===== config.mk =====
export PLATFORM = asap7
export DESIGN_NAME = byte_serializer_flat
export DESIGN_NICKNAME = d
export VERILOG_FILES = /design/src/rtl/byte_ser_pkg.sv /design/src/rtl/byte_serializer_if.sv /design/src/rtl/byte_ser_hold.sv /design/src/rtl/byte_serializer.sv /design/src/flat_wrapper.sv
export SDC_FILE = /design/constraint.sdc
export NUM_CORES = 1
export LEC_CHECK = 0
export ABC_AREA = 1
export BUFFER_PORTS_ARGS = -buffer_cell BUFx2_ASAP7_75t_R
export CORE_ASPECT_RATIO = 2
export CORE_MARGIN = 1.2
export CORE_UTILIZATION = 50
export CORNER = BC
export DETAILED_ROUTE_END_ITERATION = 16
export PLACE_DENSITY = 0.71
export SYNTH_ARGS = -nofsm -noshare
export SYNTH_HDL_FRONTEND = slang
export SYNTH_SLANG_ARGS = --single-unit

===== constraint.sdc =====
# times in ps, capacitances in fF
create_clock -name clk -period 273 [get_ports clk]
set_input_delay 13.65 -clock clk [delete_from_list [all_inputs] [get_ports clk]]
set_output_delay 13.65 -clock clk [all_outputs]
set_load 1 [all_outputs]

===== src/rtl/byte_ser_pkg.sv =====
// Shared definitions for the byte serializer: FSM encoding, legal parameter
// bounds and the bit counter width helper.
package byte_ser_pkg;

   typedef enum logic [1:0] {
      IDLE  = 2'd0,
      SHIFT = 2'd1,
      GAP   = 2'd2
   } ser_state_t;

   localparam int WIDTH_MIN = 2;
   localparam int WIDTH_MAX = 32;
   localparam int GAP_MIN   = 0;
   localparam int GAP_MAX   = 15;
   localparam int GAP_CNT_W = 4;

   // Enough bits to count 0..width-1.
   function automatic int cnt_width(input int width);
      return (width <= 2) ? 1 : $clog2(width);
   endfunction

endpackage


===== src/rtl/byte_serializer_if.sv =====
// Word-in / bit-out handshake bundle of the byte serializer.
interface byte_serializer_if #(
   parameter int WIDTH = 8
);

   logic [WIDTH-1:0] din;
   logic             din_valid;
   logic             din_ready;
   logic             x;
   logic             x_valid;
   logic             busy;

   modport master (
      output din,
      output din_valid,
      input  din_ready,
      input  x,
      input  x_valid,
      input  busy
   );

   modport slave (
      input  din,
      input  din_valid,
      output din_ready,
      output x,
      output x_valid,
      output busy
   );

endinterface


===== src/rtl/byte_ser_hold.sv =====
// One-word hold register in front of the shifter; ready depends only on the
// registered full flag so upstream sees no combinational path.
module byte_ser_hold
   import byte_ser_pkg::*;
#(
   parameter int WIDTH = 8
) (
   input  logic             clk,
   input  logic             rst,
   input  logic [WIDTH-1:0] din,
   input  logic             din_valid,
   input  logic             load,
   output logic [WIDTH-1:0] hold_data,
   output logic             hold_full,
   output logic             din_ready
);

   logic accept;

   assign din_ready = ~hold_full;
   assign accept    = din_valid & ~hold_full;

   // A load and an accept on the same edge leave the register full with the new word.
   always_ff @(posedge clk) begin
      if (rst) begin
         hold_data <= '0;
         hold_full <= 1'b0;
      end else begin
         if (accept) begin
            hold_data <= din;
         end
         hold_full <= accept | (hold_full & ~load);
      end
   end

endmodule


===== src/rtl/byte_serializer.sv =====
// Parallel-to-serial converter: a hold register feeds a shift register that
// emits one bit per cycle, optionally followed by forced idle cycles.
module byte_serializer
   import byte_ser_pkg::*;
#(
   parameter int WIDTH      = 8,
   parameter bit MSB_FIRST  = 1'b1,
   parameter int GAP_CYCLES = 0
) (
   input  logic              clk,
   input  logic              rst,
   byte_serializer_if.slave  bus
);

   localparam int                   CNT_W    = cnt_width(WIDTH);
   localparam logic [CNT_W-1:0]     LAST_BIT = CNT_W'(WIDTH - 1);
   localparam logic [GAP_CNT_W-1:0] LAST_GAP = GAP_CNT_W'((GAP_CYCLES > 0) ? GAP_CYCLES - 1 : 0);

   if (WIDTH < WIDTH_MIN || WIDTH > WIDTH_MAX) begin : g_bad_width
      $error("byte_serializer: WIDTH out of range");
   end
   if (GAP_CYCLES < GAP_MIN || GAP_CYCLES > GAP_MAX) begin : g_bad_gap
      $error("byte_serializer: GAP_CYCLES out of range");
   end

   ser_state_t           state;
   ser_state_t           state_next;
   logic [WIDTH-1:0]     shift_reg;
   logic [WIDTH-1:0]     shift_next;
   logic [CNT_W-1:0]     bit_cnt;
   logic [GAP_CNT_W-1:0] gap_cnt;
   logic                 load;
   logic                 head;
   logic [WIDTH-1:0]     hold_data;
   logic                 hold_full;

   byte_ser_hold #(
      .WIDTH(WIDTH)
   ) u_hold (
      .clk       (clk),
      .rst       (rst),
      .din       (bus.din),
      .din_valid (bus.din_valid),
      .load      (load),
      .hold_data (hold_data),
      .hold_full (hold_full),
      .din_ready (bus.din_ready)
   );

   always_ff @(posedge clk) begin
      if (rst) begin
         state <= IDLE;
      end else begin
         state <= state_next;
      end
   end

   // Next-state decision; load pulls the held word into the shifter.
   always_comb begin
      state_next = state;
      load       = 1'b0;
      unique case (state)
         IDLE: begin
            if (hold_full) begin
               load       = 1'b1;
               state_next = SHIFT;
            end
         end
         SHIFT: begin
            if (bit_cnt == LAST_BIT) begin
               if (GAP_CYCLES > 0) begin
                  state_next = GAP;
               end else if (hold_full) begin
                  load       = 1'b1;
                  state_next = SHIFT;
               end else begin
                  state_next = IDLE;
               end
            end
         end
         GAP: begin
            if (gap_cnt == LAST_GAP) begin
               if (hold_full) begin
                  load       = 1'b1;
                  state_next = SHIFT;
               end else begin
                  state_next = IDLE;
               end
            end
         end
         default: begin
            state_next = IDLE;
         end
      endcase
   end

   assign shift_next = MSB_FIRST ? {shift_reg[WIDTH-2:0], 1'b0} : {1'b0, shift_reg[WIDTH-1:1]};
   assign head       = MSB_FIRST ? shift_reg[WIDTH-1] : shift_reg[0];

   // Counters wrap back to zero at the end of each word or gap.
   always_ff @(posedge clk) begin
      if (rst) begin
         shift_reg <= '0;
         bit_cnt   <= '0;
         gap_cnt   <= '0;
      end else begin
         if (load) begin
            shift_reg <= hold_data;
            bit_cnt   <= '0;
         end else if (state == SHIFT) begin
            shift_reg <= shift_next;
            bit_cnt   <= (bit_cnt == LAST_BIT) ? '0 : bit_cnt + 1'b1;
         end
         if (state == GAP && state_next == GAP) begin
            gap_cnt <= gap_cnt + 1'b1;
         end else begin
            gap_cnt <= '0;
         end
      end
   end

   assign bus.x       = (state == SHIFT) & head;
   assign bus.x_valid = (state == SHIFT);
   assign bus.busy    = (state != IDLE) | hold_full;

endmodule


===== src/flat_wrapper.sv =====
// flat-port wrapper written by rule: the top's interface ports become plain ports
module byte_serializer_flat import byte_ser_pkg::*;
#(
   parameter int WIDTH      = 8,
   parameter bit MSB_FIRST  = 1'b1,
   parameter int GAP_CYCLES = 0
)
  (clk, rst, bus_din, bus_din_valid, bus_din_ready, bus_x, bus_x_valid, bus_busy);
  byte_serializer_if #(.WIDTH(WIDTH)) bus_i ();
  input  logic clk;
  input  logic rst;
  input wire logic [$bits(bus_i.din)-1:0] bus_din;
  input wire logic [$bits(bus_i.din_valid)-1:0] bus_din_valid;
  output wire logic [$bits(bus_i.din_ready)-1:0] bus_din_ready;
  output wire logic [$bits(bus_i.x)-1:0] bus_x;
  output wire logic [$bits(bus_i.x_valid)-1:0] bus_x_valid;
  output wire logic [$bits(bus_i.busy)-1:0] bus_busy;
  assign bus_i.din = bus_din;
  assign bus_i.din_valid = bus_din_valid;
  assign bus_din_ready = bus_i.din_ready;
  assign bus_x = bus_i.x;
  assign bus_x_valid = bus_i.x_valid;
  assign bus_busy = bus_i.busy;
  byte_serializer #(.WIDTH(WIDTH), .MSB_FIRST(MSB_FIRST), .GAP_CYCLES(GAP_CYCLES)) u_core (.clk(clk), .rst(rst), .bus(bus_i));
endmodule

==> flow_summary_export.csv <==
group,metric,value,unit
worst_setup_path,critPathKind,"reg2reg",
sta,final.setup.worst_slack,72.3,ps
die,core_area,40.4,um2
clock_tree,path_clk_slew,31,ps
pwr,swShare,0.336,
logic_synthesis,synth.area.top_cells,"DFFHQNx1 35%, NAND2x1 14%, NAND3x1 11%",
sta,max_slew.worst_pin.slew,86.7,ps
logic_synthesis,syn_nets,173,
flow_run,cap_viol_max_count,0,
detailed_routing,postRouteAntennaNets,0,
sta,setup_violations,0,
layout,diodes,0,
layout,fin_nets,195,
die,die_y,11.7,um
worst_setup_path,crit_path_end_kind,"flip-flop",
pwr,peakVddDrop,3670,uV
global_routing,grt_pass1_vias,1449,
pwr,p_total,321,uW
layout,n_fill_cell,233,
sta,grt_setup_unrepaired,"false",
sta,fin_crit_sh,0.735,
pwr,power_leakage,14.2,nW
detailed_routing,via_per_inst,5.52,
clock_tree,cts_resized,0,
logic_synthesis,synth-seq-cells,26,
placement,gp_congestion,0.517,
clock_tree,cts_made_buffers,3,
worst_setup_path,cp.arrival,226,ps
sta,finalCriticalPeriod,201,ps
logic_synthesis,syn_avg_cell_area,0.132,um2
detailed_routing,wire_per_inst,1.47,um
placement,hpwl,292,um
detailed_routing,routed_wirelength,365,um
placement,dp_slack,78.4,ps
logic_synthesis,synth_top_area_share,0.354,
clock_tree,hold_buffers,9,
global_routing,grt_util_all_layers,0.0581,
logic_synthesis,yosysSeqAreaShare,0.354,
pwr,intPower,213,uW
clock_tree,numClockSinks,26,
placement,numPortBuffers,14,
sta,clock.fmax,4980,MHz
logic_synthesis,synthCells,162,
die,die_w,7.03,um
sta,drv_slew,0,
pwr,power.share.sequential,0.534,
worst_setup_path,start_kind,"flip-flop",
die,die_area,82.0,um2
global_routing,grt_pass1_wl,618,um
layout,postLayoutCoreUtil,0.611,
detailed_routing,dr.first_iter.drc_count,58,
pwr,comb_power_share,0.287,
clock_tree,cts_tree,"built",
placement,place_area,23.8,um2
clock_tree,postCtsSetupBuffers,0,
sta,slew_headroom,0.729,
pwr,clockPowerShare,0.179,
run_status,status,"finished clean",
sta,finalClockSkew,3.46,ps
clock_tree,clock_latency,37,ps
logic_synthesis,async_flop_share,0,
die,boundaryPins,15,
clock_tree,cts_max_level,1,
worst_setup_path,crit_fanout,9,
global_routing,grt_max_degree,18,
logic_synthesis,yosysTopAreaCell,"DFFHQNx1",
layout,syn_to_final_growth,15.2,%
detailed_routing,drc,0,
global_routing,grt-ovfl-total,0,
die,start_util,0.531,
logic_synthesis,synth_ff_type,"DFFHQNx1",
detailed_routing,drtPass1Iterations,2,
layout,layout-drive-gt1-share,0.291,
worst_setup_path,crit_required,299,ps
logic_synthesis,synthesis.area,21.4,um2
logic_synthesis,ys_types,24,
layout,stdcell_area,24.7,um2
sta,tns,0,ps
clock_tree,cts_root_buf,"BUFx2",
pwr,p_per_area,13000,mW/mm2
detailed_routing,vias,1368,
logic_synthesis,yosysWarningCount,1,
pwr,switching_power,108,uW
clock_tree,clock_path_buffers,2,
die,fp-row-count,33,
sta,finalHoldViolCount,0,
hold_path,hold_class,"in2reg",
-- power by group through the flow --
| stage | combinational, mW | sequential, mW | clock, mW |
|---|---|---|---|
| 3_3_place_gp | 0.0882 | 0.177 | 0 |
| 6_report | 0.0923 | 0.171 | 0.0575 |
| 3_5_place_dp | 0.0895 | 0.177 | 0 |
| 5_1_grt | 0.0965 | 0.172 | 0.0618 |
| 2_1_floorplan | 0.0822 | 0.174 | 0 |
| 4_1_cts | 0.0926 | 0.172 | 0.0582 |
-- synthesized netlist by cell type (all sizes together), types with 3 or more instances --
cell / count
OA211: 9
NAND2: 37
INV: 18
NAND3: 15
AOI21: 12
NOR2: 10
NOR3: 3
OAI21: 10
BUF: 9
DFFHQN: 26
AND3: 4
-- metrics by stage --
| step | hold slack, ps | std cells |
|---|---|---|
| floorplan | 24.7 | 162 |
| global placement | 36.1 | 236 |
| detailed placement | 36.2 | 236 |
| CTS | 4.49 | 248 |
| global route | 4.37 | 248 |
| finish | 4.48 | 248 |
-- critical path: stages, from the launching register on --
cell and delay [ps]:
DFFHQNx1 57, INVx2 16, NOR2x2 13, NAND2x1 19, NAND2x1 10, AOI21x1 42
NAND2x1 20, OAI22x1 11
-- cell type report --
class	count	area, um2	area share
multi-input combinational	109	12.2	0.493
sequential	26	7.58	0.307
timing repair buffer	26	1.94	0.0785
tap	66	1.92	0.0779
inverter	18	0.860	0.0348
clock buffer	3	0.219	0.00885
-- final timing paths --
path                startpoint                      end  slack (ps)  depth (start not counted)
min              bus_din_valid  u_core.u_hold.hold_full           4                          3
max            u_core.state[0]  u_core.u_hold.hold_full          72                          7
min reg2reg  u_core.gap_cnt[3]        u_core.gap_cnt[3]          44                          1
max reg2reg    u_core.state[0]  u_core.u_hold.hold_full          72                          7
-- cells in the final DEF (no fill, tap or decap) --
cell / netlist / routed
INVx3: 2 / 2
AOI21x1: 12 / 12
DFFHQNx1: 26 / 26
OAI21x1: 10 / 10
INVx1: 15 / 15
AND3x2: 2 / 2
NAND2x1: 34 / 34
NOR3x1: 3 / 3
INVx2: 1 / 1
AND2x2: 2 / 2
OAI22x1: 1 / 1
OR2x2: 1 / 1
OA211x2: 9 / 9
OA21x2: 2 / 2
NAND2x2: 3 / 3
NOR2x1: 9 / 9
XOR2x2: 1 / 1
NOR2x2: 1 / 1
AO21x1: 2 / 2
BUFx2: 5 / 26
BUFx3: 2 / 3
AND3x1: 2 / 2
NAND3x1: 15 / 15
-- metal layers --
| layer | wire length (um) | vias up | global-route usage |
|---|---|---|---|
| M1 | - | 567 | - |
| M2 | 116 | 751 | 0.0997 |
| M3 | 221 | 38 | 0.143 |
| M4 | 14 | 12 | 0.0142 |
| M5 | 12 | 0 | 0.0196 |
| M6 | 0 | 0 | 0 |
| M7 | 0 | - | 0 |
-- cells by family (layout without fill, tap and decap cells) --
| family | after synthesis | in the layout | synth area share |
|---|---|---|---|
| AND/OR/NAND/NOR | 72 | 72 | 0.367 |
| AO/OA/AOI/OAI | 36 | 36 | 0.193 |
| buffers and inverters | 27 | 47 | 0.0789 |
| flip-flops | 26 | 26 | 0.354 |
| XOR/XNOR | 1 | 1 | 0.00748 |
No activity file was read; power rests on OpenSTA's default activity.
